Note: the PDK is modified. The flow below ran on IHP SG13G2 with a modified .lib file, in which the cells' delays, pin capacitances and power were randomly rescaled. The results are therefore not those of the original IHP SG13G2. The other PDK files (.lef, .gds, wire RC) are unchanged.

===== src/rtl/ddr3_wr_burst_ctrl_if.sv =====
// Handshake bundle between the DDR3 write-burst controller, the write FIFO,
// the read/write arbiter and the MIG user interface.
interface ddr3_wr_burst_ctrl_if #(
    parameter int ADDR_W = 28
);
    logic              init_calib_complete;
    logic              wr_trig;
    logic              wr_req;
    logic              wr_grant;
    logic              wr_done;
    logic              wfifo_rd_en;
    logic [127:0]      wfifo_rd_data;
    logic              app_rdy;
    logic              app_en;
    logic [2:0]        app_cmd;
    logic [ADDR_W-1:0] app_addr;
    logic              app_wdf_rdy;
    logic              app_wdf_wren;
    logic              app_wdf_end;
    logic [127:0]      app_wdf_data;
    logic [15:0]       app_wdf_mask;

    modport master (
        input  init_calib_complete, wr_trig, wr_grant, wfifo_rd_data,
               app_rdy, app_wdf_rdy,
        output wr_req, wr_done, wfifo_rd_en, app_en, app_cmd, app_addr,
               app_wdf_wren, app_wdf_end, app_wdf_data, app_wdf_mask
    );

    modport slave (
        output init_calib_complete, wr_trig, wr_grant, wfifo_rd_data,
               app_rdy, app_wdf_rdy,
        input  wr_req, wr_done, wfifo_rd_en, app_en, app_cmd, app_addr,
               app_wdf_wren, app_wdf_end, app_wdf_data, app_wdf_mask
    );
endinterface


===== src/rtl/ddr3_wr_burst_ctrl.sv =====
// Write-side DDR3 master: drains BURST_LEN FIFO words per arbiter grant into the
// MIG as independent command and write-data streams at consecutive addresses.
module ddr3_wr_burst_ctrl #(
    parameter int BURST_LEN = 16,
    parameter int ADDR_W    = 28,
    parameter int ADDR_STEP = 8,
    parameter int ADDR_MAX  = 1024*768*2/2
) (
    input logic                  sclk,
    input logic                  s_rst,
    ddr3_wr_burst_ctrl_if.master bus
);

    localparam int                CNT_W      = $clog2(BURST_LEN + 1);
    localparam logic [CNT_W-1:0]  CNT_FULL   = CNT_W'(BURST_LEN);
    localparam logic [ADDR_W-1:0] ADDR_INC   = ADDR_W'(ADDR_STEP);
    localparam logic [ADDR_W:0]   BURST_SPAN = (ADDR_W+1)'(BURST_LEN * ADDR_STEP);
    localparam logic [ADDR_W:0]   ADDR_LIMIT = (ADDR_W+1)'(ADDR_MAX);

    typedef enum logic [1:0] {
        IDLE,
        REQ,
        BURST,
        DONE
    } state_t;

    state_t            state_q;
    logic              wr_req_q;
    logic              wr_done_q;
    logic              app_en_q;
    logic              wdf_wren_q;
    logic [CNT_W-1:0]  cmd_cnt_q;
    logic [CNT_W-1:0]  dat_cnt_q;
    logic [ADDR_W-1:0] base_addr_q;
    logic [ADDR_W-1:0] app_addr_q;

    logic              cmd_acc;
    logic              dat_acc;
    logic [CNT_W-1:0]  cmd_cnt_d;
    logic [CNT_W-1:0]  dat_cnt_d;
    logic [ADDR_W:0]   base_sum;
    logic [ADDR_W-1:0] base_addr_d;

    // Post-acceptance counts let BURST exit on the same edge as the last handshake.
    always_comb begin
        cmd_acc     = app_en_q && bus.app_rdy;
        dat_acc     = wdf_wren_q && bus.app_wdf_rdy;
        cmd_cnt_d   = cmd_cnt_q + CNT_W'(cmd_acc);
        dat_cnt_d   = dat_cnt_q + CNT_W'(dat_acc);
        base_sum    = {1'b0, base_addr_q} + BURST_SPAN;
        base_addr_d = (base_sum >= ADDR_LIMIT) ? '0 : base_sum[ADDR_W-1:0];
    end

    always_ff @(posedge sclk or posedge s_rst) begin
        if (s_rst) begin
            state_q     <= IDLE;
            wr_req_q    <= 1'b0;
            wr_done_q   <= 1'b0;
            app_en_q    <= 1'b0;
            wdf_wren_q  <= 1'b0;
            cmd_cnt_q   <= '0;
            dat_cnt_q   <= '0;
            base_addr_q <= '0;
            app_addr_q  <= '0;
        end else begin
            case (state_q)
                IDLE: begin
                    if (bus.init_calib_complete && bus.wr_trig) begin
                        state_q  <= REQ;
                        wr_req_q <= 1'b1;
                    end
                end
                REQ: begin
                    if (bus.wr_grant) begin
                        state_q    <= BURST;
                        wr_req_q   <= 1'b0;
                        app_addr_q <= base_addr_q;
                        cmd_cnt_q  <= '0;
                        dat_cnt_q  <= '0;
                        app_en_q   <= 1'b1;
                        wdf_wren_q <= 1'b1;
                    end
                end
                BURST: begin
                    // Command and data channels advance independently of each other.
                    cmd_cnt_q  <= cmd_cnt_d;
                    dat_cnt_q  <= dat_cnt_d;
                    app_en_q   <= (cmd_cnt_d < CNT_FULL);
                    wdf_wren_q <= (dat_cnt_d < CNT_FULL);
                    if (cmd_acc) begin
                        app_addr_q <= app_addr_q + ADDR_INC;
                    end
                    if ((cmd_cnt_d == CNT_FULL) && (dat_cnt_d == CNT_FULL)) begin
                        state_q   <= DONE;
                        wr_done_q <= 1'b1;
                    end
                end
                DONE: begin
                    state_q     <= IDLE;
                    wr_done_q   <= 1'b0;
                    base_addr_q <= base_addr_d;
                end
                default: begin
                    state_q <= IDLE;
                end
            endcase
        end
    end

    assign bus.wr_req       = wr_req_q;
    assign bus.wr_done      = wr_done_q;
    assign bus.app_en       = app_en_q;
    assign bus.app_cmd      = 3'b000;
    assign bus.app_addr     = app_addr_q;
    assign bus.app_wdf_wren = wdf_wren_q;
    assign bus.app_wdf_end  = wdf_wren_q;
    assign bus.app_wdf_data = bus.wfifo_rd_data;
    assign bus.app_wdf_mask = '0;
    assign bus.wfifo_rd_en  = dat_acc;

endmodule


===== src/flat_wrapper.sv =====
// flat-port wrapper written by rule: the top's interface ports become plain ports
module ddr3_wr_burst_ctrl_flat 
#(
    parameter int BURST_LEN = 16,
    parameter int ADDR_W    = 28,
    parameter int ADDR_STEP = 8,
    parameter int ADDR_MAX  = 1024*768*2/2
)
  (sclk, s_rst, bus_init_calib_complete, bus_wr_trig, bus_wr_grant, bus_wfifo_rd_data, bus_app_rdy, bus_app_wdf_rdy, bus_wr_req, bus_wr_done, bus_wfifo_rd_en, bus_app_en, bus_app_cmd, bus_app_addr, bus_app_wdf_wren, bus_app_wdf_end, bus_app_wdf_data, bus_app_wdf_mask);
  ddr3_wr_burst_ctrl_if #(.ADDR_W(ADDR_W)) bus_i ();
  input logic sclk;
  input logic s_rst;
  input wire logic [$bits(bus_i.init_calib_complete)-1:0] bus_init_calib_complete;
  input wire logic [$bits(bus_i.wr_trig)-1:0] bus_wr_trig;
  input wire logic [$bits(bus_i.wr_grant)-1:0] bus_wr_grant;
  input wire logic [$bits(bus_i.wfifo_rd_data)-1:0] bus_wfifo_rd_data;
  input wire logic [$bits(bus_i.app_rdy)-1:0] bus_app_rdy;
  input wire logic [$bits(bus_i.app_wdf_rdy)-1:0] bus_app_wdf_rdy;
  output wire logic [$bits(bus_i.wr_req)-1:0] bus_wr_req;
  output wire logic [$bits(bus_i.wr_done)-1:0] bus_wr_done;
  output wire logic [$bits(bus_i.wfifo_rd_en)-1:0] bus_wfifo_rd_en;
  output wire logic [$bits(bus_i.app_en)-1:0] bus_app_en;
  output wire logic [$bits(bus_i.app_cmd)-1:0] bus_app_cmd;
  output wire logic [$bits(bus_i.app_addr)-1:0] bus_app_addr;
  output wire logic [$bits(bus_i.app_wdf_wren)-1:0] bus_app_wdf_wren;
  output wire logic [$bits(bus_i.app_wdf_end)-1:0] bus_app_wdf_end;
  output wire logic [$bits(bus_i.app_wdf_data)-1:0] bus_app_wdf_data;
  output wire logic [$bits(bus_i.app_wdf_mask)-1:0] bus_app_wdf_mask;
  assign bus_i.init_calib_complete = bus_init_calib_complete;
  assign bus_i.wr_trig = bus_wr_trig;
  assign bus_i.wr_grant = bus_wr_grant;
  assign bus_i.wfifo_rd_data = bus_wfifo_rd_data;
  assign bus_i.app_rdy = bus_app_rdy;
  assign bus_i.app_wdf_rdy = bus_app_wdf_rdy;
  assign bus_wr_req = bus_i.wr_req;
  assign bus_wr_done = bus_i.wr_done;
  assign bus_wfifo_rd_en = bus_i.wfifo_rd_en;
  assign bus_app_en = bus_i.app_en;
  assign bus_app_cmd = bus_i.app_cmd;
  assign bus_app_addr = bus_i.app_addr;
  assign bus_app_wdf_wren = bus_i.app_wdf_wren;
  assign bus_app_wdf_end = bus_i.app_wdf_end;
  assign bus_app_wdf_data = bus_i.app_wdf_data;
  assign bus_app_wdf_mask = bus_i.app_wdf_mask;
  ddr3_wr_burst_ctrl #(.BURST_LEN(BURST_LEN), .ADDR_W(ADDR_W), .ADDR_STEP(ADDR_STEP), .ADDR_MAX(ADDR_MAX)) u_core (.sclk(sclk), .s_rst(s_rst), .bus(bus_i));
endmodule

===== config.mk =====
export PLATFORM = ihp-sg13g2
export DESIGN_NAME = ddr3_wr_burst_ctrl_flat
export DESIGN_NICKNAME = d
export VERILOG_FILES = /design/src/rtl/ddr3_wr_burst_ctrl_if.sv /design/src/rtl/ddr3_wr_burst_ctrl.sv /design/src/flat_wrapper.sv
export SDC_FILE = /design/constraint.sdc
export NUM_CORES = 1
export LEC_CHECK = 0
export BUFFER_PORTS_ARGS = -buffer_cell sg13g2_buf_2
export CAP_MARGIN = 25
export CORE_MARGIN = 20
export CORE_UTILIZATION = 38
export DETAILED_ROUTE_END_ITERATION = 7
export HOLD_SLACK_MARGIN = 0.15
export LIB_FILES = /design/modified/sg13g2_stdcell_typ_1p20V_25C.lib
export MAX_ROUTING_LAYER = Metal4
export PLACE_DENSITY = 0.78
export SLEW_MARGIN = 20
export SYNTH_ARGS = -nofsm -noshare
export SYNTH_HDL_FRONTEND = slang
export SYNTH_SLANG_ARGS = --single-unit
export TNS_END_PERCENT = 1

===== constraint.sdc =====
create_clock -name sclk -period 2.1 [get_ports sclk]
set_clock_uncertainty 0.1 [all_clocks]
set_input_delay 0.315 -clock sclk [delete_from_list [all_inputs] [get_ports sclk]]
set_output_delay 0.315 -clock sclk [all_outputs]
set_load 0.03 [all_outputs]

===== ihp-sg13g2_excerpts/config.mk =====
# Excerpt of ihp-sg13g2/config.mk
# The design's config.mk overrides what is set with ?=.
export DONT_USE_CELLS += \
sg13g2_lgcp_1 \
sg13g2_sighold \
sg13g2_slgcp_1 \
sg13g2_dfrbp_2
export MIN_ROUTING_LAYER    ?= Metal2
export MAX_ROUTING_LAYER    ?= Metal5

===== ihp-sg13g2_excerpts/tech.lef =====
# Excerpt of ihp-sg13g2/lef/sg13g2_tech.lef
LAYER Metal1
  TYPE ROUTING ;
  DIRECTION HORIZONTAL ;
  PITCH 0.42 ;
  WIDTH 0.16 ;
END Metal1
LAYER Metal2
  TYPE ROUTING ;
  DIRECTION VERTICAL ;
  PITCH 0.48 ;
  WIDTH 0.20 ;
END Metal2
LAYER Metal3
  TYPE ROUTING ;
  DIRECTION HORIZONTAL ;
  PITCH 0.42 ;
  WIDTH 0.20 ;
END Metal3
LAYER Metal4
  TYPE ROUTING ;
  DIRECTION VERTICAL ;
  PITCH 0.48 ;
  WIDTH 0.20 ;
END Metal4
LAYER Metal5
  TYPE ROUTING ;
  DIRECTION HORIZONTAL ;
  PITCH 0.42 ;
  WIDTH 0.20 ;
END Metal5
# Excerpt of ihp-sg13g2/lef/sg13g2_stdcell.lef
SITE CoreSite
  CLASS CORE ;
  SIZE 0.48 BY 3.78 ;
END CoreSite

===== ihp-sg13g2_excerpts/setRC.tcl =====
# Excerpt of ihp-sg13g2/setRC.tcl
# kohm/um and pF/um, for estimates until the routed wires are extracted.
set_layer_rc -layer Metal2 -resistance 2.53519E-03 -capacitance 1.69121E-04
set_layer_rc -layer Metal3 -resistance 1.54329E-03 -capacitance 1.82832E-04
set_layer_rc -layer Metal4 -resistance 6.31424E-04 -capacitance 1.66454E-04
set_layer_rc -layer Metal5 -resistance 6.84051E-04 -capacitance 8.57431E-05
set_wire_rc -signal -resistance 2.07259E-03 -capacitance 1.73072E-04
set_wire_rc -clock -resistance 2.48603E-03 -capacitance 1.44812E-04

===== ihp-sg13g2_excerpts/modified/cells.lib =====
/* modified .lib (not the original values) */
/* An excerpt, not the whole library; the values are the modified ones that the flow read. It holds,
   for a selection of cell families, the type with the most total area after synthesis of run 1.
   Some cells of the worst setup path after layout of run 1 are included. Some of that path's arcs
   have their delay table, with only the index points near the path's slews and loads. Where several
   tables fit an arc's edges, the slowest sets its delay; tables that set no delay on this path are
   left out. The other tables are samples, cut to their first index points. Everything else is left
   out. */
/* /design/modified/sg13g2_stdcell_typ_1p20V_25C.lib (modified) */
library (sg13g2_stdcell_typ_1p20V_25C) {
  delay_model : table_lookup;
  capacitive_load_unit (1,pf);
  leakage_power_unit : "1pW";
  time_unit : "1ns";
  voltage_unit : "1V";
  input_threshold_pct_fall : 50;
  input_threshold_pct_rise : 50;
  nom_voltage : 1.2;
  output_threshold_pct_fall : 50;
  output_threshold_pct_rise : 50;
  slew_lower_threshold_pct_fall : 20;
  slew_lower_threshold_pct_rise : 20;
  slew_upper_threshold_pct_fall : 80;
  slew_upper_threshold_pct_rise : 80;
  power_lut_template (POWER_7x7ds1) {
    variable_1 : input_transition_time;
    variable_2 : total_output_net_capacitance;
  }
  lu_table_template (TIMING_DELAY_7x7ds1) {
    variable_1 : input_net_transition;
    variable_2 : total_output_net_capacitance;
  }
  power_lut_template (passive_POWER_7x1ds1) {
    variable_1 : input_transition_time;
  }
  cell (sg13g2_a21oi_1) {
    area : 9.072;
    cell_leakage_power : 72.1205;
    pin (Y) {
      direction : "output";
      function : "!((A1*A2)+B1)";
      max_capacitance : 0.3;
    }
    pin (A1) {
      direction : "input";
      capacitance : 0.00331531;
    }
    pin (A2) {
      direction : "input";
      capacitance : 0.00335444;
    }
    pin (B1) {
      direction : "input";
      capacitance : 0.00316612;
    }
  }
  cell (sg13g2_a221oi_1) {
    area : 14.5152;
    pin (Y) {
      direction : "output";
      function : "!((A1*A2)+(B1*B2)+C1)";
      max_capacitance : 0.3;
      timing () {
        related_pin : "A2";
        timing_sense : negative_unate;
        timing_type : combinational;
        when : "(A1 * B1 * !B2 * !C1)";
        cell_rise (TIMING_DELAY_7x7ds1) {
          index_1 ("0.0186, 0.0966, 0.174");
          index_2 ("0.001, 0.0234, 0.039");
          values ( \
            "0.130483, 0.350107, 0.50106", \
            "0.163777, 0.384783, 0.535964", \
            "0.186395, 0.410544, 0.561966" \
          );
        }
      }
    }
    pin (A1) {
      direction : "input";
      capacitance : 0.00326321;
    }
    pin (A2) {
      direction : "input";
      capacitance : 0.00330272;
    }
    pin (B1) {
      direction : "input";
      capacitance : 0.00321698;
    }
    pin (B2) {
      direction : "input";
      capacitance : 0.00332265;
    }
    pin (C1) {
      direction : "input";
      capacitance : 0.00314149;
    }
  }
  cell (sg13g2_and2_1) {
    area : 9.072;
    cell_leakage_power : 70.1811;
    pin (X) {
      direction : "output";
      function : "(A*B)";
      max_capacitance : 0.3;
      timing () {
        related_pin : "A";
        timing_sense : positive_unate;
        timing_type : combinational;
        cell_rise (TIMING_DELAY_7x7ds1) {
          index_1 ("0.0186, 0.0966, 0.174");
          index_2 ("0.001, 0.0234");
          values ( \
            "0.0696124, 0.141836", \
            "0.103412, 0.176657", \
            "0.125592, 0.199705" \
          );
        }
      }
    }
    pin (A) {
      direction : "input";
      capacitance : 0.00284767;
    }
    pin (B) {
      direction : "input";
      capacitance : 0.00284045;
    }
  }
  cell (sg13g2_buf_1) {
    area : 7.2576;
    cell_leakage_power : 66.1902;
    pin (X) {
      direction : "output";
      function : "A";
      max_capacitance : 0.3;
      timing () {
        related_pin : "A";
        timing_sense : positive_unate;
        timing_type : combinational;
        cell_rise (TIMING_DELAY_7x7ds1) {
          index_1 ("0.3294, 0.6408");
          index_2 ("0.0234, 0.039");
          values ( \
            "0.225001, 0.273266", \
            "0.276399, 0.32425" \
          );
        }
      }
      internal_power () {
        related_pin : "A";
        rise_power (POWER_7x7ds1) {
          index_1 ("0.0186, 0.0966, 0.174");
          index_2 ("0.001, 0.0234");
          values ( \
            "0.00331436, 0.00355216", \
            "0.00315697, 0.00335188", \
            "0.003179, 0.00332199" \
          );
        }
      }
    }
    pin (A) {
      direction : "input";
      capacitance : 0.00237656;
    }
  }
  cell (sg13g2_dfrbpq_1) {
    area : 48.9888;
    cell_leakage_power : 311.415;
    pin (Q) {
      direction : "output";
      function : "IQ";
      max_capacitance : 0.3;
      timing () {
        related_pin : "CLK";
        timing_sense : non_unate;
        timing_type : rising_edge;
        cell_fall (TIMING_DELAY_7x7ds1) {
          index_1 ("0.0186, 0.0966");
          index_2 ("0.001, 0.0234");
          values ( \
            "0.208285, 0.282309", \
            "0.259057, 0.333252" \
          );
        }
      }
    }
    pin (CLK) {
      direction : "input";
      capacitance : 0.00315744;
      internal_power () {
        rise_power (passive_POWER_7x1ds1) {
          index_1 ("0.0186, 0.0966");
          values ( \
            "0.00695948, 0.00671611" \
          );
        }
      }
    }
    pin (D) {
      direction : "input";
      capacitance : 0.00161837;
    }
    pin (RESET_B) {
      direction : "input";
      capacitance : 0.00579879;
    }
    ff (IQ,IQN) {
      clear : "RESET_B'";
      clocked_on : "CLK";
      next_state : "D";
    }
  }
  cell (sg13g2_inv_1) {
    area : 5.4432;
    cell_leakage_power : 25.2013;
    pin (Y) {
      direction : "output";
      function : "!(A)";
      max_capacitance : 0.3;
      timing () {
        related_pin : "A";
        timing_sense : negative_unate;
        timing_type : combinational;
        cell_rise (TIMING_DELAY_7x7ds1) {
          index_1 ("0.0186, 0.0966, 0.174");
          index_2 ("0.001, 0.0234, 0.039");
          values ( \
            "0.0248833, 0.102725, 0.155046", \
            "0.0481984, 0.154129, 0.208534", \
            "0.0598458, 0.194846, 0.255597" \
          );
        }
      }
    }
    pin (A) {
      direction : "input";
      capacitance : 0.0026954;
    }
  }
  cell (sg13g2_mux2_1) {
    area : 18.144;
    cell_leakage_power : 135.486;
    pin (X) {
      direction : "output";
      function : "(!S*A0)+(S*A1)";
      max_capacitance : 0.3;
      timing () {
        related_pin : "A0";
        timing_sense : positive_unate;
        timing_type : combinational;
        cell_rise (TIMING_DELAY_7x7ds1) {
          index_1 ("0.0186, 0.0966, 0.174");
          index_2 ("0.001, 0.0234");
          values ( \
            "0.109645, 0.207655", \
            "0.158932, 0.257404", \
            "0.192472, 0.292183" \
          );
        }
      }
    }
    pin (A0) {
      direction : "input";
      capacitance : 0.00319763;
    }
    pin (A1) {
      direction : "input";
      capacitance : 0.0033173;
    }
    pin (S) {
      direction : "input";
      capacitance : 0.00580786;
    }
  }
  cell (sg13g2_nand2_1) {
    area : 7.2576;
    cell_leakage_power : 42.2477;
    pin (Y) {
      direction : "output";
      function : "!(A*B)";
      max_capacitance : 0.3;
    }
    pin (A) {
      direction : "input";
      capacitance : 0.00369399;
    }
    pin (B) {
      direction : "input";
      capacitance : 0.00381199;
    }
  }
  cell (sg13g2_nand3b_1) {
    area : 12.7008;
    pin (Y) {
      direction : "output";
      function : "!(!A_N*B*C)";
      max_capacitance : 0.3;
      timing () {
        related_pin : "A_N";
        timing_sense : positive_unate;
        timing_type : combinational;
        cell_fall (TIMING_DELAY_7x7ds1) {
          index_1 ("0.0966, 0.174");
          index_2 ("0.0234, 0.039");
          values ( \
            "0.191597, 0.264595", \
            "0.206805, 0.27995" \
          );
        }
      }
    }
    pin (A_N) {
      direction : "input";
      capacitance : 0.00284488;
    }
    pin (B) {
      direction : "input";
      capacitance : 0.00380556;
    }
    pin (C) {
      direction : "input";
      capacitance : 0.003827;
    }
  }
  cell (sg13g2_nor2_1) {
    area : 7.2576;
    cell_leakage_power : 47.2664;
    pin (Y) {
      direction : "output";
      function : "!(A+B)";
      max_capacitance : 0.3;
      timing () {
        related_pin : "A";
        timing_sense : negative_unate;
        timing_type : combinational;
        cell_rise (TIMING_DELAY_7x7ds1) {
          index_1 ("0.0186, 0.0966");
          index_2 ("0.001, 0.0234");
          values ( \
            "0.0465622, 0.191938", \
            "0.0728278, 0.226484" \
          );
        }
      }
    }
    pin (A) {
      direction : "input";
      capacitance : 0.0026758;
    }
    pin (B) {
      direction : "input";
      capacitance : 0.00256877;
    }
  }
  cell (sg13g2_o21ai_1) {
    area : 9.072;
    cell_leakage_power : 70.9184;
    pin (Y) {
      direction : "output";
      function : "!((A1+A2)*B1)";
      max_capacitance : 0.3;
      timing () {
        related_pin : "B1";
        timing_sense : negative_unate;
        timing_type : combinational;
        when : "(!A1 * A2)";
        cell_rise (TIMING_DELAY_7x7ds1) {
          index_1 ("0.0966, 0.174");
          index_2 ("0.0234, 0.039, 0.0648");
          values ( \
            "0.154619, 0.210715, 0.301593", \
            "0.192623, 0.253314, 0.346239" \
          );
        }
      }
      internal_power () {
        related_pin : "B1";
        rise_power (POWER_7x7ds1) {
          index_1 ("0.0186, 0.0966, 0.174");
          index_2 ("0.001, 0.0234, 0.039");
          values ( \
            "0.00177792, 0.00231708, 0.00230907", \
            "0.00161691, 0.00206929, 0.0021102", \
            "0.00177258, 0.00191743, 0.00206058" \
          );
        }
      }
    }
    pin (A1) {
      direction : "input";
      capacitance : 0.00404586;
    }
    pin (A2) {
      direction : "input";
      capacitance : 0.00400872;
    }
    pin (B1) {
      direction : "input";
      capacitance : 0.00385156;
    }
  }
  cell (sg13g2_or4_1) {
    area : 14.5152;
    cell_leakage_power : 98.0461;
    pin (X) {
      direction : "output";
      function : "(A+B+C+D)";
      max_capacitance : 0.3;
      timing () {
        related_pin : "A";
        timing_sense : positive_unate;
        timing_type : combinational;
        cell_rise (TIMING_DELAY_7x7ds1) {
          index_1 ("0.0186, 0.0966");
          index_2 ("0.001, 0.0234, 0.039");
          values ( \
            "0.091868, 0.18658, 0.246671", \
            "0.150457, 0.24496, 0.305072" \
          );
        }
      }
    }
    pin (A) {
      direction : "input";
      capacitance : 0.00230319;
    }
    pin (B) {
      direction : "input";
      capacitance : 0.00222246;
    }
    pin (C) {
      direction : "input";
      capacitance : 0.00219331;
    }
    pin (D) {
      direction : "input";
      capacitance : 0.00212024;
    }
  }
  cell (sg13g2_tielo) {
    area : 7.2576;
    cell_leakage_power : 36.4442;
    pin (L_LO) {
      direction : "output";
      function : "0";
    }
  }
  cell (sg13g2_xnor2_1) {
    area : 14.5152;
    cell_leakage_power : 140.232;
    pin (Y) {
      direction : "output";
      function : "!(A^B)";
      max_capacitance : 0.3;
      timing () {
        related_pin : "A";
        timing_sense : non_unate;
        timing_type : combinational;
        cell_rise (TIMING_DELAY_7x7ds1) {
          index_1 ("0.0186, 0.0966");
          index_2 ("0.001, 0.0234, 0.039");
          values ( \
            "0.0571159, 0.195736, 0.290164", \
            "0.0860347, 0.229512, 0.324323" \
          );
        }
      }
    }
    pin (A) {
      direction : "input";
      capacitance : 0.00713967;
    }
    pin (B) {
      direction : "input";
      capacitance : 0.00646215;
    }
  }
}

# results with the modified .lib
=== Cells and area after synthesis of run 1, for the excerpt's cell types ===
{| class="wikitable"
|+ Instances and area
! cell type !! count !! area of all instances (um^2)
|-
| dfrbpq_1 || 54 || 2645.4
|-
| buf_1 || 159 || 1154.0
|-
| o21ai_1 || 41 || 372.0
|-
| nor2_1 || 31 || 225.0
|-
| nand2_1 || 27 || 196.0
|-
| a21oi_1 || 20 || 181.4
|-
| mux2_1 || 7 || 127.0
|-
| xnor2_1 || 8 || 116.1
|-
| and2_1 || 12 || 108.9
|-
| inv_1 || 19 || 103.4
|-
| a221oi_1 || 2 || 29.0
|-
| nand3b_1 || 2 || 25.4
|-
| or4_1 || 1 || 14.5
|-
| tielo || 1 || 7.3
|-
| types not in the excerpt (18) || 92 || 1030.3
|-
| total || 476 || 6335.6
|}

=== Worst setup path after layout of run 1, arc by arc ===
With extracted wires. A load is pins plus wire; the timer also models wire resistance, so a delay can differ from the table's value at that load.

* Kind: flip-flop to flip-flop
* Launch clock arrival: 0.2607 ns

{| class="wikitable"
|+ Arcs
! cell type !! pins !! transitions !! wire delay to the input (ns) !! slew at the input (ns) !! output load (pF) !! arc delay (ns) !! arrival at the output (ns)
|-
| dfrbpq_1 || CLK to Q || rise to fall || 0.0000 || 0.0545 || 0.0198 || 0.2936 || 0.5544
|-
| buf_1 || A to X || fall to fall || 0.0002 || 0.0924 || 0.0291 || 0.1697 || 0.7242
|-
| nand3b_1 || A_N to Y || fall to fall || 0.0003 || 0.1068 || 0.0235 || 0.1937 || 0.9182
|-
| o21ai_1 || B1 to Y || fall to rise || 0.0005 || 0.1724 || 0.0357 || 0.2392 || 1.1579
|-
| buf_1 || A to X || rise to rise || 0.0008 || 0.3940 || 0.0344 || 0.2693 || 1.4280
|-
| nand2b_1 || B to Y || rise to fall || 0.0002 || 0.1634 || 0.0042 || 0.0710 || 1.4992
|-
| a221oi_1 || A2 to Y || fall to rise || 0.0000 || 0.0417 || 0.0049 || 0.1784 || 1.6776
|}

* Arrival time: 1.6777 ns
* Data required time: 2.0639 ns
* Path slack: 0.3862 ns

# results with the modified .lib
==> results.md, run 1 <==
* I/O pin count at 316
* Crit-path leading delay family: buffers and inverters
* CP most frequent cell: buf_1
* Setup Viol. Count Final at 0
* # port buffers at 37
* CORE AREA at 16000 sq um
* First-pass iteration count of the detailed router at 4
* Startpoint Class: register
* Required @ worst endpoint at 2060 ps
* Congestion Overflow GR at 0
* Tot GR Track Use at 0.0743
* Clock net sink count at 54
* Die X at 169 um
* Worst-skew pair later-pin latency at 260 ps
* CTS tree: done
* CP Max Fanout at 8
* Top-count cell post-synth: buf_1
* Worst EP arrival at 1680 ps
* Row cnt at 33
* Avg Synthesized Cell Area at 13.3 sq um
* Post-synthesis cell area at 6340 sq um
* Fin util at 0.371
* CTS Hold Buffers Added at 0
* Post-synthesis register bit count at 54
* Setup CP Type: register to register
* Final min period at 1710 ps
* Largest net degree at the start of global routing at 9
* Final worst setup slack at 386 ps
* Crit-path max cell delay at 290 ps
* Max-cap violations at 0
* Filler cells at 1019
* Status: finished clean
* Synthesized instance count at 476
* Switching share of power at 0.425
* Buf/Inv on CP at 2
* Register area share after synthesis at 0.418
* Layout Area Growth over Synthesis at -5.93%
* Clock transition at the registers of the reported paths at 60 ps
* RSZ-0062 raised after global routing: false
* Peak Freq at 0.584 GHz
* Initial antenna violation count at 0
* Routed length per instance at 28.0 um
* Die Y at 169 um
* Commonest cells in the synthesized netlist: 159 x buf_1, 54 x dfrbpq_1, 41 x o21ai_1
* Synthesis Warnings at 1
* Pwr dens at 417 nW/um^2
* Cell taking the most area after synthesis: dfrbpq_1
* Final setup TNS at 0 ps
* Post-CTS sizing at 0
* Residual DRC at 0
* Initial Util at 0.395
* # diodes at 0
* Top-area cell type share of the netlist area at 0.418
* Ys flop type: dfrbpq_1
* Root Buffer: buf_4
* Share of layout cells above drive strength 1 at 0.142
* Routed WL at 11400 um
* Post-synth cell types at 32
* Vias in the first global route at 2652
* Pins over their fanout limit at 0
* Worst-path cell chain: buf_1, nand3b_1, o21ai_1, buf_1, nand2b_1, a221oi_1
* Clk pwr share at 0.133
* Post-route ant nets at 0
* DR iter-0 viols at 156
* Max Root-Sink Buffers at 2
* Setup Fix Bufs, Post-CTS at 0
* Power consumption at 2.49 mW
* Detailed Place HPWL at 9170 um
* Internal at 1.43 mW
* Sequential share of power at 0.524
* Slowest-stage cell, CP: dfrbpq_1
* Total Die Area at 28600 sq um
* Combinational Power Share at 0.343
* Final Hold Fails at 0
* Vias at 2704
* Hold/Removal Path Class: primary input to register
* P_sw at 1.06 mW
* LEAKAGE at 408 nW
* Global-route wire length before repair at 17800 um
* Register-to-register setup slack at 390 ps
* Fin crit share at 0.816
* Num tapcells at 0
* CTS H-Tree Depth at 3
* Ranking of synthesized cells by area: dfrbpq_1 42%, buf_1 18%, o21ai_1 5.9%, nor2_1 3.6%, nand2_1 3.1%
* Via density at 6.63
* Slew HR at 0.843
* Dpl ws at 420 ps
* Final count of pins violating max slew at 0
* CTS buffer count at 9
* Post-placement cell count at 397
* Fin nets at 543
* Final Non-Filler Cells at 408
* Worst slew pin tran at 394 ps
* VDD IR max at 5.52 mV
* Worst Setup End Kind: register
* Final Wtd Congestion at 0.623
[metrics by stage]
step / cell area [sq um] / hold WS, ps
final: 5960 / 221
after global routing: 5960 / 209
after CTS: 5960 / 214
after detailed placement: 5810 / 289
after global placement: 5810 / 281
after floorplan: 6490 / 263
[worst min-delay path: stages]
cell	delay, ps
buf_2	80
nand3b_1	80
a22oi_1	70
[area by class of cell]
type / count / area, sq um / area share
inverter: 20 / 111 / 0.0186
tie: 22 / 160 / 0.0268
clock buffer: 11 / 149 / 0.0250
multi-input combinational: 235 / 2340 / 0.393
sequential: 54 / 2650 / 0.444
timing repair buffer: 66 / 555 / 0.0932
[power groups by stage]
stage | clock network, mW | registers [mW] | logic (mW)
final | 0.330 | 1.30 | 0.853
after global routing | 0.371 | 1.33 | 0.943
after CTS | 0.344 | 1.30 | 0.856
after detailed placement | 0 | 1.32 | 0.848
after global placement | 0 | 1.30 | 0.829
after floorplan | 0 | 1.41 | 0.629
[cells in the final DEF, fill, tap and decap left out]
master and instances:
nand3_1 19, nand3b_1 2, nor4_2 1, nand4_1 14
buf_2 40, nand2_1 27, tielo 22, buf_1 27
o21ai_1 41, nand2b_1 5, inv_1 19, a21oi_1 20
a221oi_1 2, mux2_1 7, dfrbpq_1 54, xnor2_1 8
and3_2 1, nor3_2 2, nor2_1 31, and4_1 6
or4_1 1, and3_1 1, nor2b_1 3, inv_2 1
nor2_2 3, a22oi_1 8, nor4_1 3, and2_1 12
a21o_1 6, xor2_1 8, buf_4 10, nor3_1 4
[kinds of logic after synthesis]
logic type / Yosys count / synth area share
buffers and inverters: 186 / 0.212
and+or+nand+nor: 135 / 0.195
AOI/OAI and AO/OA: 77 / 0.118
DFF: 54 / 0.418
xor gates and xnor gates: 16 / 0.0367
muxes: 7 / 0.0200
other: 1 / 0.00115
[sequential cells by signal, summed over array words and instances (netlist names), 2 cells and up]
signal	count
u_core.cmd_cnt_q	5
u_core.base_addr_q	13
u_core.dat_cnt_q	5
u_core.state_q	2
u_core.bus.app_addr	25
[path summary, 6_finish.rpt]
path	start	cells after the start	to
setup reg to reg	u_core.state_q[1]$_DFFE_PP0P_	6	u_core.bus.app_addr[19]$_DFFE_PP0P_
hold reg to reg	u_core.bus.app_addr[14]$_DFFE_PP0P_	2	u_core.bus.app_addr[14]$_DFFE_PP0P_
hold / removal	bus_wr_grant	3	u_core.bus.app_en$_DFFE_PP0P_
setup / recovery	u_core.state_q[1]$_DFFE_PP0P_	6	u_core.bus.app_addr[19]$_DFFE_PP0P_
max in group asynchronous	s_rst	4	u_core.bus.app_addr[13]$_DFFE_PP0P_
min in group asynchronous	s_rst	2	u_core.bus.app_wdf_end$_DFFE_PP0P_
[routing by layer]
| layer | global-route usage | wire [um] | up-vias |
|---|---|---|---|
| Metal1 | - | - | 1325 |
| Metal2 | 0.131 | 5490 | 1236 |
| Metal3 | 0.0826 | 5200 | 143 |
| Metal4 | 0.00688 | 726 | 0 |
| Metal5 | - | 0 | - |
(Power assumes the default switching activity.)
==> run 2: changes to the inputs <==
Settings changed: CORE_UTILIZATION 38 to 42, PLACE_DENSITY 0.78 to 0.82.
Clock period 2.1 ns to 1.6 ns, I/O delays scaled along.
# results with the modified .lib
==> run 2 against run 1 <==
Design area increased by 2.9%. Sequential share of layout area decreased by 1.2 points. Wire length increased by 0.29%. Critical path depth decreased by 1. First-iteration DRC count decreased by 13%. Die area decreased by 7.3%. Utilization increased by 5.6 points. Via count increased by 3.1%. Sequential power increased by 26%. Non-clock buffer count increased by 17. Power increased by 33%. Largest cell class unchanged.
==> results.md, run 2 (synthesized netlist as in run 1, its figures left out) <==
* Status: finished clean
* Via density at 6.56 (-1.0%)
* Row cnt at 31 (-6.1%)
* Die Y at 163 um (-3.7%)
* CORE AREA at 14300 sq um (-11%)
* Commonest cells after routing, fill and taps aside: 54 x dfrbpq_1, 45 x buf_2, 41 x o21ai_1
* Worst-skew pair later-pin latency at 270 ps (about the same)
* Setup Viol. Count Final at 0 (unchanged)
* Fin crit share at 0.955 (+0.139)
* Congestion Overflow GR at 0 (unchanged)
* Crit-path max cell delay at 310 ps (+20 ps)
* Final setup TNS at 0 ps (unchanged)
* Setup CP Type: register to register
* Worst EP arrival at 1540 ps (-140 ps)
* Final Wtd Congestion at 0.629 (+1.0%)
* # port buffers at 37 (unchanged)
* RSZ-0062 raised after global routing: false
* Final count of pins violating max slew at 0 (unchanged)
* Max-cap violations at 0 (unchanged)
* Residual DRC at 0 (unchanged)
* Global-route wire length before repair at 17800 um (+0.44%)
* Hold/Removal Path Class: primary input to register
* # diodes at 0 (unchanged)
* Post-route ant nets at 0 (unchanged)
* CTS Hold Buffers Added at 0 (unchanged)
* Worst-path cell chain: and4_1, nand3_1, nor2_2, nand4_1, mux2_1
* Routed length per instance at 26.9 um (-3.7%)
* Worst slew pin tran at 323 ps (-71.0 ps)
* VDD IR max at 11.3 mV (+110%)
* CTS H-Tree Depth at 3 (unchanged)
* Tot GR Track Use at 0.0803 (+0.00599)
* Root Buffer: buf_4
* Largest net degree at the start of global routing at 9 (unchanged)
* Total Die Area at 26500 sq um (-7.3%)
* First-pass iteration count of the detailed router at 4 (unchanged)
* Share of layout cells above drive strength 1 at 0.162 (+0.0202)
* Required @ worst endpoint at 1610 ps (-450 ps)
* Fin nets at 560 (+3.1%)
* Buf/Inv on CP at 0 (-2)
* Vias in the first global route at 2737 (+3.2%)
* Slew HR at 0.871 (+0.0283)
* Initial antenna violation count at 0 (unchanged)
* Final Hold Fails at 0 (unchanged)
* Post-CTS sizing at 0 (unchanged)
* Max Root-Sink Buffers at 2 (unchanged)
* DR iter-0 viols at 135 (-13%)
* LEAKAGE at 339 nW (-17%)
* Slowest-stage cell, CP: dfrbpq_1
* Setup Fix Bufs, Post-CTS at 0 (unchanged)
* Num tapcells at 0 (unchanged)
* CP Max Fanout at 7 (-1)
* Dpl ws at 89.1 ps (-331 ps)
* Die X at 163 um (-3.7%)
* Commonest non-fill, non-tap cell in the layout: dfrbpq_1
* Initial Util at 0.442 (+0.0469)
* Pins over their fanout limit at 0 (unchanged)
* Max reg flops at 25 (unchanged)
* Layout Area Growth over Synthesis at -3.21%
* Final worst setup slack at 71.2 ps (-315 ps)
* CTS tree: done
* Startpoint Class: register
* Final min period at 1530 ps (-185 ps)
* CTS buffer count at 9 (unchanged)
* Crit-path leading delay family: simple AND/OR/NAND/NOR gates
* Clock transition at the registers of the reported paths at 60 ps (about the same)
* Peak Freq at 0.654 GHz (+12%)
* Routed WL at 11400 um (+0.29%)
* Worst Setup End Kind: register
* Pwr dens at 538 nW/um^2 (+29%)
* Detailed Place HPWL at 9200 um (+0.26%)
* I/O pin count at 316 (unchanged)
* Vias at 2788 (+3.1%)
* Clock net sink count at 54 (unchanged)
run 2: layout make-up:
type / count / area [sq um]
fill: 870 / 8210
clock buffer: 11 / 149
multi-input combinational: 235 / 2360
timing repair buffer: 83 / 711
sequential: 54 / 2650
inverter: 20 / 112
tie: 22 / 160
run 2: report_power, final:
part           switching, mW  internal [mW]  total (mW)
clock                  0.292          0.134       0.426
sequential             0.206           1.44        1.64
combinational          0.898          0.335        1.23
run 2: stage by stage:
stage,util,power [mW],area (sq um),hold WS [ps],std cells
5_1_grt,0.428,3.52,6130,183,425
3_3_place_gp,0.416,2.85,5970,283,414
4_1_cts,0.426,3.32,6110,175,425
3_5_place_dp,0.416,2.88,5970,291,414
2_1_floorplan,-,2.68,6490,263,497
6_report,0.428,3.30,6130,190,425
run 2: per-layer routing:
metal	wire, um	part of all wire	vias to the layer above	track usage
Metal2	5490	0.48	1274	0.138
Metal1	-	-	1362	-
Metal5	0	0	-	-
Metal3	5270	0.46	152	0.0902
Metal4	687	0.060	0	0.00985
run 2: worst reg2reg max path, stage by stage, from the launching register on:
cell	delay [ps]
dfrbpq_1	310
and4_1	280
nand3_1	140
nor2_2	200
nand4_1	140
mux2_1	220
run 2: worst paths after layout:
path / start / endpoint / slack, ps / cells after the start
hold / removal: bus_app_wdf_rdy / u_core.dat_cnt_q[0]$_DFFE_PP0P_ / 190 / 4
hold reg to reg: u_core.dat_cnt_q[0]$_DFFE_PP0P_ / u_core.dat_cnt_q[0]$_DFFE_PP0P_ / 310 / 2
min in group asynchronous: s_rst / u_core.base_addr_q[18]$_DFFE_PP0P_ / 230 / 2
setup / recovery: u_core.bus.app_addr[6]$_DFFE_PP0P_ / u_core.bus.app_addr[27]$_DFFE_PP0P_ / 70 / 5
setup reg to reg: u_core.bus.app_addr[6]$_DFFE_PP0P_ / u_core.bus.app_addr[27]$_DFFE_PP0P_ / 70 / 5
max in group asynchronous: s_rst / u_core.bus.app_addr[6]$_DFFE_PP0P_ / 690 / 4
==> run 3: changes to the inputs <==
Settings changed: ABC_AREA from default to 1, PLACE_DENSITY 0.82 to 0.81.
# results with the modified .lib
==> run 3 against run 2 <==
The run now ends with negative setup slack unresolved. Sequential share of layout area is 2.7 points lower. Critical endpoint is now u_core.bus.app_addr[23]$_DFFE_PP0P_. Utilization is 1.3 points higher. Worst setup slack worse by 110 ps. Synthesized cell count is 12% higher. Non-clock buffer count is 19 higher. Worst hold slack better by 1.7 ps. Flip-flop and latch count stayed put. Count of clock-buffer cells in the layout stayed put. Critical path type unchanged. Combinational power is 23% higher. Maximum frequency is 6.6% lower. Clock power is 4% higher. Power is 10% higher.
==> results.md, run 3 <==
* DR iter-0 viols at 183 (+36%)
* Cell area after layout at 6570 sq um (+7.2%)
* Die Y at 164 um (+0.54%)
* Routed WL at 12100 um (+5.8%)
* Fin crit share at 1.02 (+0.0680)
* Commonest cells after routing, fill and taps aside: 74 x inv_1, 67 x nand2_1, 49 x buf_2, 49 x dfrbpq_1, 47 x buf_1
* Required @ worst endpoint at 1610 ps (about the same)
* Clock transition at the registers of the reported paths at 60 ps (about the same)
* Top-count cell post-synth: buf_1
* Status: finished, violations left
* I/O pin count at 316 (unchanged)
* Commonest cells in the synthesized netlist: 156 x buf_1, 75 x inv_1, 68 x nand2_1
* CTS buffer count at 9 (unchanged)
* Detailed Place HPWL at 9500 um (+3.3%)
* Final Non-Filler Cells at 509 (+20%)
* Synthesis Warnings at 1 (unchanged)
* Congestion Overflow GR at 0 (unchanged)
* Startpoint Class: register
* Max Root-Sink Buffers at 2 (unchanged)
* Max reg flops at 25 (unchanged)
* Row cnt at 32 (+3.2%)
* Slew HR at 0.893 (+0.0218)
* Hold WS at 192 ps (+1.69 ps)
* Setup Viol. Count Final at 4 (+4)
* Largest net degree at the start of global routing at 9 (unchanged)
* Synthesized instance count at 534 (+12%)
* Top-area cell type share of the netlist area at 0.412 (-0.00591)
* Hold/Removal Path Class: primary input to asynchronous set/reset pin
* Pwr dens at 553 nW/um^2 (+2.8%)
* CP Max Fanout at 8 (+1)
* Placed Area at 6200 sq um (+3.9%)
* RSZ-0062 raised after global routing: true
* CTS tree: done
* Power consumption at 3.63 mW (+10%)
* Post-synthesis register bit count at 54 (unchanged)
* Worst slew pin tran at 268 ps (-54.5 ps)
* Failing checks: negative setup slack
* # port buffers at 37 (unchanged)
* Peak Freq at 0.611 GHz (-6.6%)
* Commonest non-fill, non-tap cell in the layout: inv_1
* Fin util at 0.440 (+0.0128)
* Final Hold Fails at 0 (unchanged)
* Residual DRC at 0 (unchanged)
* Die X at 164 um (+0.54%)
* Ranking of synthesized cells by area: dfrbpq_1 41%, buf_1 18%, nand2_1 7.7%, o21ai_1 6.5%, inv_1 6.4%
* Avg Synthesized Cell Area at 12.0 sq um (-9.6%)
* Cell taking the most area after synthesis: dfrbpq_1
* Setup CP Type: register to register
* Post-route ant nets at 0 (unchanged)
* Worst Setup End Kind: register
* Initial antenna violation count at 0 (unchanged)
* Total Die Area at 26800 sq um (+1.1%)
* Post-synth cell types at 26 (-19%)
* Share of layout cells above drive strength 1 at 0.191 (+0.0282)
* Register area share after synthesis at 0.412 (-0.00591)
* First-pass iteration count of the detailed router at 4 (unchanged)
* Worst EP arrival at 1650 ps (+110 ps)
* Worst-skew pair later-pin latency at 280 ps (about the same)
* Final worst setup slack at -37.5 ps (-109 ps)
* Root Buffer: buf_4
* Routed length per instance at 23.8 um (-12%)
* Pins over their fanout limit at 0 (unchanged)
* Final count of pins violating max slew at 0 (unchanged)
* Ys flop type: dfrbpq_1
* LEAKAGE at 341 nW (+0.52%)
* Fin nets at 644 (+15%)
* Tot GR Track Use at 0.0825 (+0.00215)
* Final min period at 1640 ps (+109 ps)
* Initial Util at 0.431 (-0.0111)
* Global-route wire length before repair at 18300 um (+2.5%)
* Clock net sink count at 54 (unchanged)
* Post-placement cell count at 487 (+18%)
* CTS H-Tree Depth at 3 (unchanged)
* # diodes at 0 (unchanged)
* CORE AREA at 14900 sq um (+4.0%)
* Final Wtd Congestion at 0.622 (-1.0%)
* Num tapcells at 0 (unchanged)
* Vias in the first global route at 2996 (+9.5%)
* Via density at 5.79 (-12%)
* Layout Area Growth over Synthesis at 2.26%
* Max-cap violations at 0 (unchanged)
* Vias at 2946 (+5.7%)
* Post-synthesis cell area at 6430 sq um (+1.4%)
* VDD IR max at 10.2 mV (-10%)
[run 3: kinds of logic (layout without fill, tap and decap cells)]
| kind of cell | after synthesis | after routing | share of synthesized area |
|---|---|---|---|
| xor gates and xnor gates | 10 | 10 | 0.0226 |
| AOI/OAI and AO/OA | 64 | 64 | 0.0949 |
| and+or+nand+nor | 168 | 168 | 0.222 |
| other | 1 | 22 | 0.00113 |
| DFF | 54 | 54 | 0.412 |
| buffers and inverters | 237 | 191 | 0.247 |
[run 3: final timing paths]
path                       cells past startpoint  slack, ps                                  end                                from
min reg2reg                                    2        300        u_core.bus.wr_req$_DFFE_PP0P_       u_core.bus.wr_req$_DFFE_PP0P_
max in group asynchronous                      4        760  u_core.bus.app_addr[23]$_DFFE_PP0P_                               s_rst
max                                           11        -40  u_core.bus.app_addr[23]$_DFFE_PP0P_  u_core.bus.app_addr[5]$_DFFE_PP0P_
max reg2reg                                   11        -40  u_core.bus.app_addr[23]$_DFFE_PP0P_  u_core.bus.app_addr[5]$_DFFE_PP0P_
min                                            2        190        u_core.state_q[1]$_DFFE_PP0P_                               s_rst
min in group sclk                              6        250      u_core.cmd_cnt_q[1]$_DFFE_PP0P_                         bus_app_rdy
[run 3: power breakdown]
group          switching (mW)  total [mW]  internal (mW)
clock                   0.309       0.443          0.134
sequential              0.193        1.68           1.49
combinational            1.11        1.51          0.402
[run 3: layer usage]
layer   vias to the layer above  GRT usage  routed length, um
Metal5                        -          -                  0
Metal4                        0    0.00740                622
Metal2                     1327      0.147               6280
Metal1                     1490          -                  -
Metal3                      129     0.0903               5210
[run 3: critical path: stages (launching register included)]
cell	delay, ps
dfrbpq_2	270
nand2_2	50
nor2_2	80
nand4_1	110
nor2b_2	90
nand4_1	130
nor2b_2	120
nand4_1	90
buf_4	130
nor3_2	160
nor2_2	80
a21oi_2	70
[run 3: repair_timing]
item	4_1_cts	5_1_grt
hold buffers	4	0
setup buffers	0	7
endpoints found under the hold margin	3	0
gates resized for setup	4	22
pin swaps	1	6
setup endpoints to repair	6	37
[run 3: area by class of cell]
class,instances,area [sq um]
tie cells,22,160
repair buffers,102,909
multi-input cells,242,2270
inverters,78,432
clock buffers,11,149
flip-flops and latches,54,2650
fillers,930,8350
[run 3: metrics by stage]
stage | TNS (ps) | setup slack (ps)
2_1_floorplan | -3120 | -278
5_1_grt | -1440 | -139
6_report | -102 | -37.5
3_3_place_gp | 0 | 35.4
4_1_cts | -6.81 | -4.69
3_5_place_dp | -12.9 | -12.9
